`src/rtl/lock_input_conditioner.sv`:
```
`default_nettype none
// ============================================================================
// Module      : lock_input_conditioner
// Description : Per-channel 2-FF sync, consecutive-sample debounce, edge pulses
//               and a chord (multi-press) flag for the code-lock front end.
// Revision    : 1.0 - initial release
// ============================================================================
module lock_input_conditioner #(
    parameter int N_CH      = 4,
    parameter int DEB_COUNT = 1000,
    parameter int CNT_W     = 16
) (
    input  logic            clk,
    input  logic            rst_n,
    input  logic            ena,
    input  logic [N_CH-1:0] btn_raw,
    output logic [N_CH-1:0] btn_level,
    output logic [N_CH-1:0] btn_press,
    output logic [N_CH-1:0] btn_release,
    output logic            multi_press
);

    localparam logic [CNT_W-1:0] c_cnt_max = CNT_W'(DEB_COUNT - 1);

    logic [N_CH-1:0]  sync1_q;
    logic [N_CH-1:0]  sync2_q;
    logic [N_CH-1:0]  level_q;
    logic [N_CH-1:0]  level_d;
    logic [CNT_W-1:0] cnt_q [N_CH];
    logic [CNT_W-1:0] cnt_d [N_CH];
    logic [N_CH-1:0]  press_q;
    logic [N_CH-1:0]  press_d;
    logic [N_CH-1:0]  release_q;
    logic [N_CH-1:0]  release_d;
    logic             multi_q;
    logic             multi_d;

    // Synchronizer runs regardless of ena so s2 is always current.
    always_ff @(posedge clk or negedge rst_n) begin
        if (!rst_n) begin
            sync1_q <= '0;
            sync2_q <= '0;
        end else begin
            sync1_q <= btn_raw;
            sync2_q <= sync1_q;
        end
    end

    always_comb begin
        for (int i = 0; i < N_CH; i++) begin
            cnt_d[i]     = cnt_q[i];
            level_d[i]   = level_q[i];
            press_d[i]   = 1'b0;
            release_d[i] = 1'b0;
            if (ena) begin
                if (sync2_q[i] == level_q[i]) begin
                    cnt_d[i] = '0;
                end else if (cnt_q[i] == c_cnt_max) begin
                    level_d[i]   = sync2_q[i];
                    cnt_d[i]     = '0;
                    press_d[i]   = sync2_q[i];
                    release_d[i] = ~sync2_q[i];
                end else begin
                    cnt_d[i] = cnt_q[i] + CNT_W'(1);
                end
            end
        end
        // x & (x-1) clears the lowest set bit: non-zero iff two or more bits set.
        multi_d = |(press_d & (press_d - N_CH'(1)));
    end

    always_ff @(posedge clk or negedge rst_n) begin
        if (!rst_n) begin
            level_q   <= '0;
            press_q   <= '0;
            release_q <= '0;
            multi_q   <= 1'b0;
            for (int i = 0; i < N_CH; i++) begin
                cnt_q[i] <= '0;
            end
        end else begin
            level_q   <= level_d;
            press_q   <= press_d;
            release_q <= release_d;
            multi_q   <= multi_d;
            for (int i = 0; i < N_CH; i++) begin
                cnt_q[i] <= cnt_d[i];
            end
        end
    end

    assign btn_level   = level_q;
    assign btn_press   = press_q;
    assign btn_release = release_q;
    assign multi_press = multi_q;

endmodule
`default_nettype wire
```
`config.mk`:
```
export PLATFORM = ihp-sg13g2
export DESIGN_NAME = lock_input_conditioner
export DESIGN_NICKNAME = d
export VERILOG_FILES = /design/src/rtl/lock_input_conditioner.sv
export SDC_FILE = /design/constraint.sdc
export NUM_CORES = 1
export LEC_CHECK = 0
export BUFFER_PORTS_ARGS = -buffer_cell sg13g2_buf_4
export CORE_AREA = 25 25 185 124
export CTS_BUF_LIST = sg13g2_buf_4 sg13g2_buf_8
export DETAILED_ROUTE_END_ITERATION = 7
export DIE_AREA = 0 0 210 149
export HOLD_SLACK_MARGIN = 0.15
export PLACE_DENSITY = 0.76
export REMOVE_ABC_BUFFERS = 1
export SYNTH_ARGS = -nofsm -noshare
export SYNTH_HDL_FRONTEND = slang
export SYNTH_SLANG_ARGS = --single-unit
```
`constraint.sdc`:
```
create_clock -name clk -period 1.5 [get_ports clk]
set_input_delay 0.075 -clock clk [delete_from_list [all_inputs] [get_ports clk]]
set_output_delay 0.075 -clock clk [all_outputs]
set_load 0.01 [all_outputs]
```
==> results of run 1 <==
[registers in the layout, summed over array words and instances, names as in the netlist]
signal       cells
btn_level        4
btn_press        4
btn_release      4
cnt_q           64
multi_press      1
sync1_q          4
sync2_q          4
[through the flow]
stage | power, uW | util | std cells | cell area (um2) | setup WS (ns)
global placement | 3350 | 0.508 | 430 | 7640 | 0.261
global route | 4920 | 0.545 | 464 | 8200 | 0.0865
floorplan | 3280 | - | 380 | 7140 | 0.331
detailed placement | 3370 | 0.508 | 430 | 7640 | 0.241
finish | 4790 | 0.545 | 464 | 8200 | 0.187
CTS | 4810 | 0.545 | 464 | 8200 | 0.151
[layout make-up]
type                    instances  area [um2]  area share
flip-flops and latches         85        4160       0.508
multi-input cells             282        2910       0.354
repair buffers                 56         601      0.0732
clock buffers                  17         401      0.0489
inverters                      13        70.8     0.00863
clock inverters                11        59.9     0.00730
[routing by layer]
layer / GRT usage / routed length [um]
Metal2: 0.121 / 5940
Metal3: 0.0874 / 5280
Metal4: 0.000571 / 143
Metal5: 0 / 0
[power groups by stage]
stage | Clock, uW | Combinational [uW] | Sequential [uW]
6_report | 1440 | 158 | 3190
5_1_grt | 1550 | 178 | 3200
4_1_cts | 1470 | 160 | 3190
3_5_place_dp | 0 | 149 | 3220
3_3_place_gp | 0 | 142 | 3210
2_1_floorplan | 0 | 71.6 | 3200
[synthesized netlist by cell type (11+ instances only)]
cell | number | area [um2]
xor2_1 | 33 | 479
inv_1 | 13 | 70.8
a21oi_1 | 11 | 99.8
nand3_1 | 21 | 191
dfrbpq_1 | 85 | 4160
nor2_1 | 55 | 399
and2_1 | 14 | 127
o21ai_1 | 15 | 136
nor3_1 | 18 | 163
xnor2_1 | 18 | 261
nand4_1 | 16 | 174
nand2_1 | 37 | 269
[cells by family (layout without fill, tap and decap cells)]
group           after synthesis  after routing  share of synthesized area
xor+xnor                     51             51                      0.103
buf+inv                      21             97                     0.0201
flops                        85             85                      0.577
simple gates                193            193                      0.244
mux                           3              3                    0.00754
compound gates               35             35                     0.0483
[path summary, 6_finish.rpt]
check                            from           to  depth (start not counted)
max                               ena  multi_press                          7
max in group asynchronous       rst_n   sync2_q[0]                          4
max reg2reg                 cnt_q[51]    cnt_q[63]                          5
min                        sync1_q[2]   sync2_q[2]                          0
min reg2reg                sync1_q[2]   sync2_q[2]                          0
min in group asynchronous       rst_n    cnt_q[50]                          2
[worst max-delay path, cell delays in order]
cell and delay [ns]:
dlygate4sd3_1 0.35, buf_4 0.12, buf_1 0.13, and4_1 0.26, nand4_1 0.27, o21ai_1 0.14
and2_1 0.10
==> out/results.tsv, run 1 <==
stage	metric	value	unit
critical_path	CP arrival	1.43	ns
sta	minimum clock period	1.31	ns
drt	Initial DRC Count	159	
sta	Fin Hold WS	0.191	ns
layout	fraction of final layout cells sized beyond drive strength 1	0.0927	
grt	Tot GR Track Use	0.0513	
drt	Residual DRC	0	
logic_synthesis	Top FF cell, synth	dfrbpq_1	
clock_tree	Skew-Pair Late Insertion Delay	0.23	ns
critical_path	CP Launch Type	input port	
power	leakage	0.469	uW
logic_synthesis	library cells used by synthesis	28	
sta	setup TNS	0	ns
critical_path	WP data required	1.61	ns
clock_tree	TritonCTS clock tree	built	
clock_tree	post-cts gate resize count	0	
sta	crit share post-route	0.876	
drt	ANT nets after route	0	
sta	Max Slew Vio Count	0	
power	clock power share	0.301	
power	Max VDD drop	4.35	mV
clock_tree	Max Root-Sink Buffers	2	
drt	DRT Pass-1 Iters	4	
grt	initial antenna violation count	0	
grt	vias in the first global route	3083	
power	cell area power density	584	nW/um2
power	register share of total power	0.666	
critical_path	crit-path max FO	7	
placement	estimated wirelength of the detail-placed design	8510	um
sta	Max-slew headroom	0.855	
floorplan	row cnt	25	
sta	actual slew at the worst max-slew pin	0.365	ns
clock_tree	postcts setup bufs	0	
power	Cell Int Power	4050	uW
placement	RePlAce Congestion	0.468	
layout	Final nets	462	
critical_path	crit path kind	in2reg	
power	combinational share of power	0.033	
worst_hold_path	HP Class	reg2reg	
logic_synthesis	post-synthesis sequential area ratio	0.577	
logic_synthesis	synthesis-stage register bit count	85	
power	sw frac	0.154	
clock_tree	Worst-path clk slew	0.03	ns
drt	DR vias	2879	
sta	final setup fails	0	
logic_synthesis	Syn Std Cell Area	7220	um2
layout	Fill cells	822	
clock_tree	CTS Buf Count	17	
clock_tree	root buf cell	buf_8	
placement	PortBufs	19	
sta	Final Hold Fails	0	
job	maxcap violations	0	
layout	commonest non-fill, non-tap cell in the layout	dfrbpq_1	
grt	largest net degree at the start of global routing	17	
floorplan	Tap Cells	0	
logic_synthesis	number of synthesis warnings	1	
drt	Routed WL per cell	24.5	um
clock_tree	H-tree depth	4	
layout	most frequent cells in the layout	dfrbpq_1 (85), nor2_1 (55), nand2_1 (37)	
layout	antenna cells	0	
drt	routed vias/inst	6.20	
grt	global-route wire length before repair	18700	um
floorplan	die footprint	31300	um2
critical_path	Setup crit end kind	register	
floorplan	Initial Util	0.479	
critical_path	Register-to-Register Setup Slack	0.20	ns
sta	Max Clk Rate	761	MHz
logic_synthesis	Mean Syn Cell Area	18.6	um2
grt	grt total ovfl	0	
clock_tree	Hold-fix buffers, CTS	6	
sta	unrepaired setup endpoints after global routing	false	
floorplan	io pins	20	
floorplan	Core Box Area	15100	um2
drt	WL final	11400	um
logic_synthesis	Syn Inst Count	388	
status	violated checks	fanout limit	
power	P_sw	739	uW
status	outcome	finished with violations	
layout	Area growth syn-to-layout	13.7	%
clock_tree	clk sinks	85	
sta	clk_skew	0.00344	ns
floorplan	die height	149	um
sta	max-fanout violation count	1	
floorplan	chip width	210	um
No activity file was read; power rests on OpenSTA's default activity.
==> run 2: changes to the inputs <==
Settings changed: CTS_BUF_LIST sg13g2_buf_4 sg13g2_buf_8 to unset.
==> out/results.tsv, run 2 (same netlist as run 1, synthesis figures left out) <==
stage	metric	value	unit
status	outcome	finished with violations	
status	violated checks	fanout limit	
critical_path	Register-to-Register Setup Slack	0.19	ns
clock_tree	root buf cell	buf_8	
grt	grt total ovfl	0	
critical_path	CP max stage delay	0.26	ns
critical_path	reg2reg end	cnt_q[63]	
critical_path	CP arrival	1.47	ns
clock_tree	clk sinks	85	
worst_hold_path	Worst Hold Depth	0	
sta	setup TNS	0	ns
layout	commonest non-fill, non-tap cell in the layout	dfrbpq_1	
clock_tree	H-tree depth	4	
power	cell area power density	665	nW/um2
sta	clk_skew	0.00327	ns
sta	final setup fails	0	
grt	vias in the first global route	3091	
layout	antenna cells	0	
critical_path	WP buf/inv	0	
layout	most frequent cells in the layout	dfrbpq_1 (85), nor2_1 (55), nand2_1 (37)	
sta	Max Slew Vio Count	0	
critical_path	Setup crit end kind	register	
drt	Initial DRC Count	141	
drt	Residual DRC	0	
clock_tree	Worst-path clk slew	0.03	ns
job	maxcap violations	0	
grt	Tot GR Track Use	0.0516	
power	combinational share of power	0.028	
drt	DRT Pass-1 Iters	4	
grt	largest net degree at the start of global routing	17	
layout	Fill cells	782	
clock_tree	TritonCTS clock tree	built	
clock_tree	Skew-Pair Late Insertion Delay	0.29	ns
critical_path	R2R cell count	5	
floorplan	Core Box Area	15100	um2
critical_path	r2r startpoint	cnt_q[51]	
placement	# placed instances	430	
critical_path	CP Launch Type	register	
power	clock power share	0.411	
drt	ANT nets after route	0	
critical_path	slowest cell on the critical path	nand4_1	
drt	DR vias	2896	
sta	Final Hold Fails	0	
critical_path	CP Cell Sequence	nand4_1 -> nor4_2 -> nand4_1 -> or3_1 -> a21oi_1	
layout	max reg flops	64	
critical_path	crit path kind	reg2reg	
floorplan	Initial Util	0.479	
sta	Max-slew headroom	0.857	
sta	crit share post-route	0.871	
power	sw frac	0.152	
placement	RePlAce Congestion	0.468	
sta	minimum clock period	1.31	ns
worst_hold_path	hold endpoint	sync2_q[2]	
clock_tree	Max Root-Sink Buffers	2	
clock_tree	CTS Buf Count	17	
sta	max-fanout violation count	1	
layout	Final nets	462	
layout	Reg with most FFs	cnt_q	
power	Cell Int Power	4820	uW
floorplan	Tap Cells	0	
clock_tree	Hold-fix buffers, CTS	6	
floorplan	die footprint	31300	um2
critical_path	WP data required	1.66	ns
grt	global-route wire length before repair	18800	um
sta	actual slew at the worst max-slew pin	0.358	ns
drt	Routed WL per cell	24.7	um
grt	initial antenna violation count	0	
drt	WL final	11500	um
critical_path	most used cell along the critical path	nand4_1	
worst_hold_path	HP Class	reg2reg	
critical_path	crit-path max FO	4	
floorplan	die height	149	um
power	P_sw	865	uW
floorplan	io pins	20	
layout	fraction of final layout cells sized beyond drive strength 1	0.0927	
clock_tree	post-cts gate resize count	0	
placement	PortBufs	19	
clock_tree	postcts setup bufs	0	
critical_path	CP top delay family	simple AND/OR/NAND/NOR gates	
floorplan	chip width	210	um
layout	Final Non-Filler Cells	464	
sta	unrepaired setup endpoints after global routing	false	
sta	Max Clk Rate	766	MHz
layout	Area growth syn-to-layout	18.5	%
drt	routed vias/inst	6.24	
power	register share of total power	0.561	
placement	estimated wirelength of the detail-placed design	8510	um
power	leakage	0.461	uW
worst_hold_path	hold_sp	sync1_q[2]	
floorplan	row cnt	25	
power	Max VDD drop	8.38	mV
[run 2: cell count changes in the layout (fill, tap and decap cells not counted)]
cell / previous run / this run
buf_16: 0 / 16
buf_8: 17 / 1
[run 2: area by class of cell]
cell class	count	area (um2)	share of cell area
repair buffers	56	601	0.0702
flip-flops and latches	85	4160	0.487
clock buffers	17	749	0.0876
clock inverters	11	59.9	0.00700
multi-input cells	282	2910	0.340
inverters	13	70.8	0.00827
[run 2: worst max path at each step]
stage	startpoint	end	slack, ns	depth (start not counted)
finish	cnt_q[51]	cnt_q[63]	0.19	5
global route	cnt_q[16]	multi_press	0.09	5
CTS	cnt_q[53]	multi_press	0.21	5
detailed placement	cnt_q[51]	cnt_q[63]	0.24	5
global placement	cnt_q[53]	multi_press	0.26	5
floorplan	cnt_q[51]	cnt_q[63]	0.33	5
[run 2: worst register-to-register path, stage by stage, from the launching register on]
cell and delay, ns:
dfrbpq_1 0.23, nand4_1 0.24, nor4_2 0.17, nand4_1 0.26, or3_1 0.19, a21oi_1 0.09
[run 2: per-stage QoR]
step / instance area [um2] / power, uW / hold slack, ns / worst slack (ns) / util
floorplan: 7140 / 3280 / 0.107 / 0.331 / -
global placement: 7640 / 3350 / 0.167 / 0.261 / 0.508
detailed placement: 7640 / 3370 / 0.168 / 0.241 / 0.508
CTS: 8550 / 5720 / 0.187 / 0.210 / 0.568
global route: 8550 / 5820 / 0.194 / 0.0877 / 0.568
finish: 8550 / 5690 / 0.190 / 0.194 / 0.568
[run 2: power groups by stage]
stage | combinational [uW] | clock (uW) | sequential, uW
2_1_floorplan | 71.6 | 0 | 3200
3_3_place_gp | 142 | 0 | 3210
3_5_place_dp | 149 | 0 | 3220
4_1_cts | 160 | 2370 | 3190
5_1_grt | 179 | 2450 | 3200
6_report | 158 | 2340 | 3190
[run 2: routing by layer]
| layer | vias up | global-route usage | routed length (um) |
|---|---|---|---|
| Metal3 | 43 | 0.0866 | 5250 |
| Metal2 | 1313 | 0.124 | 6020 |
| Metal5 | - | 0 | 0 |
| Metal4 | 0 | 0.000571 | 189 |
| Metal1 | 1540 | - | - |
==> run 3: changes to the inputs <==
Settings changed: PLACE_DENSITY 0.76 to 0.78.
Clock period 1.5 ns to 1.15 ns, I/O delays scaled along.
==> out/results.tsv, run 3 (same netlist as run 1, synthesis figures left out) <==
stage	metric	value	unit
status	outcome	finished with violations	
critical_path	slowest cell on the critical path	nor4_2	
power	Max VDD drop	25.0	mV
placement	estimated wirelength of the detail-placed design	9250	um
clock_tree	CTS Buf Count	17	
job	maxcap violations	0	
critical_path	crit path kind	reg2reg	
critical_path	WP buf/inv	2	
drt	WL final	13100	um
critical_path	CP Cell Sequence	nand4_1 -> nor4_2 -> nand4_1 -> buf_2 -> buf_1 -> o21ai_1 -> a21oi_1	
sta	Max Clk Rate	817	MHz
clock_tree	root buf cell	buf_8	
sta	actual slew at the worst max-slew pin	0.255	ns
drt	ANT nets after route	0	
clock_tree	Max Root-Sink Buffers	2	
critical_path	CP top delay family	simple AND/OR/NAND/NOR gates	
critical_path	Crit path depth	7	
grt	grt total ovfl	0	
power	register share of total power	0.554	
drt	wire length on Metal3	5860	um
power	P_sw	1140	uW
placement	Placed Area	8060	um2
floorplan	chip width	210	um
power	clock power share	0.408	
critical_path	crit-path max FO	2	
critical_path	WP data required	1.33	ns
sta	clk_skew	0.0208	ns
layout	most frequent cells in the layout	buf_1 (81), dfrbpq_1 (69), nor2_1 (52)	
layout	Reg with most FFs	cnt_q	
drt	Routed WL per cell	24.0	um
clock_tree	clk sinks	85	
drt	routed vias/inst	6.02	
grt	initial antenna violation count	0	
drt	Initial DRC Count	199	
layout	max reg flops	64	
sta	Max-slew headroom	0.898	
floorplan	Initial Util	0.479	
power	cell area power density	798	nW/um2
drt	DR vias	3276	
drt	DRT Pass-1 Iters	4	
clock_tree	TritonCTS clock tree	built	
layout	fraction of final layout cells sized beyond drive strength 1	0.180	
sta	Fin Hold WS	0.177	ns
layout	Final Non-Filler Cells	544	
power	leakage	0.426	uW
clock_tree	Skew-Pair Late Insertion Delay	0.31	ns
sta	crit share post-route	1.06	
critical_path	CP arrival	1.41	ns
layout	Fill cells	719	
placement	post-placement setup slack	-0.00439	ns
floorplan	die height	149	um
layout	commonest non-fill, non-tap cell in the layout	buf_1	
sta	Max Slew Vio Count	0	
floorplan	io pins	20	
floorplan	Tap Cells	0	
clock_tree	Worst-path clk slew	0.03	ns
grt	Tot GR Track Use	0.0549	
power	combinational share of power	0.039	
sta	minimum clock period	1.22	ns
grt	vias in the first global route	3314	
power	Cell Int Power	6330	uW
clock_tree	H-tree depth	4	
layout	Final nets	542	
floorplan	row cnt	25	
worst_hold_path	Worst Hold Depth	5	
critical_path	Setup crit end kind	register	
worst_hold_path	HP Class	in2reg	
drt	WL Metal2	6980	um
layout	antenna cells	0	
grt	global-route wire length before repair	20000	um
floorplan	die footprint	31300	um2
status	violated checks	fanout limit, setup timing	
sta	Worst Setup Slack, final	-0.0735	ns
layout	fin util	0.622	
layout	fin area	9370	um2
critical_path	CP max stage delay	0.22	ns
drt	Metal4 WL	191	um
placement	RePlAce Congestion	0.457	
critical_path	most used cell along the critical path	nand4_1	
power	sw frac	0.153	
sta	Final Hold Fails	0	
drt	Residual DRC	0	
sta	unrepaired setup endpoints after global routing	true	
placement	# placed instances	483	
critical_path	R2R cell count	7	
critical_path	CP Launch Type	register	
sta	max-fanout violation count	1	
floorplan	Core Box Area	15100	um2
sta	final setup fails	3	
placement	PortBufs	19	
layout	Area growth syn-to-layout	29.9	%
grt	largest net degree at the start of global routing	17	
==> run 3: power by group through the flow <==
stage,Sequential [uW],Combinational [uW],Clock [uW]
2_1_floorplan,4180,93.4,0
3_3_place_gp,4160,242,0
3_5_place_dp,4170,254,0
4_1_cts,4130,279,3090
5_1_grt,4140,317,3220
6_report,4140,289,3050
==> run 3: layout make-up <==
class | count | area (um2) | area share
Multi-Input combinational cell | 282 | 2980 | 0.318
Clock buffer | 17 | 749 | 0.0800
Clock inverter | 11 | 59.9 | 0.00639
Sequential cell | 85 | 4190 | 0.447
Timing Repair Buffer | 136 | 1320 | 0.141
Inverter | 13 | 70.8 | 0.00755
==> run 3: routing by layer <==
layer | vias to the layer above | share of wire | global-route usage
Metal5 | - | 0.0010 | 0
Metal4 | 3 | 0.015 | 0
Metal3 | 49 | 0.45 | 0.0939
Metal2 | 1522 | 0.54 | 0.130
Metal1 | 1702 | - | -
==> run 3: worst paths after layout <==
kind,start,endpoint,slack (ns)
max,cnt_q[49],cnt_q[63],-0.07
min,ena,cnt_q[34],0.18
max reg2reg,cnt_q[49],cnt_q[63],-0.07
min reg2reg,sync1_q[2],sync2_q[2],0.19
max in group asynchronous,rst_n,sync1_q[0],0.37
min in group asynchronous,rst_n,cnt_q[21],0.43
==> run 3: stage by stage <==
step                      total power [uW]   TNS, ns
final                                 7480    -0.108
after global routing                  7670     -1.14
after CTS                             7500  -0.00344
after detailed placement              4420  -0.00809
after global placement                4410         0
after floorplan                       4270   -0.0187
==> run 3: what timing repair did <==
action,CTS,global route
pin swaps,7,32
hold buffers,9,0
endpoints found under the setup margin,17,47
gates resized for setup,2,41
endpoints found under the hold margin,27,0
setup buffers,5,19
==> run 3: tightest hold or removal path, stage by stage <==
cell and delay, ns:
buf_4 0.08, buf_1 0.11, nand3_1 0.07, xor2_1 0.08, nor2_1 0.03
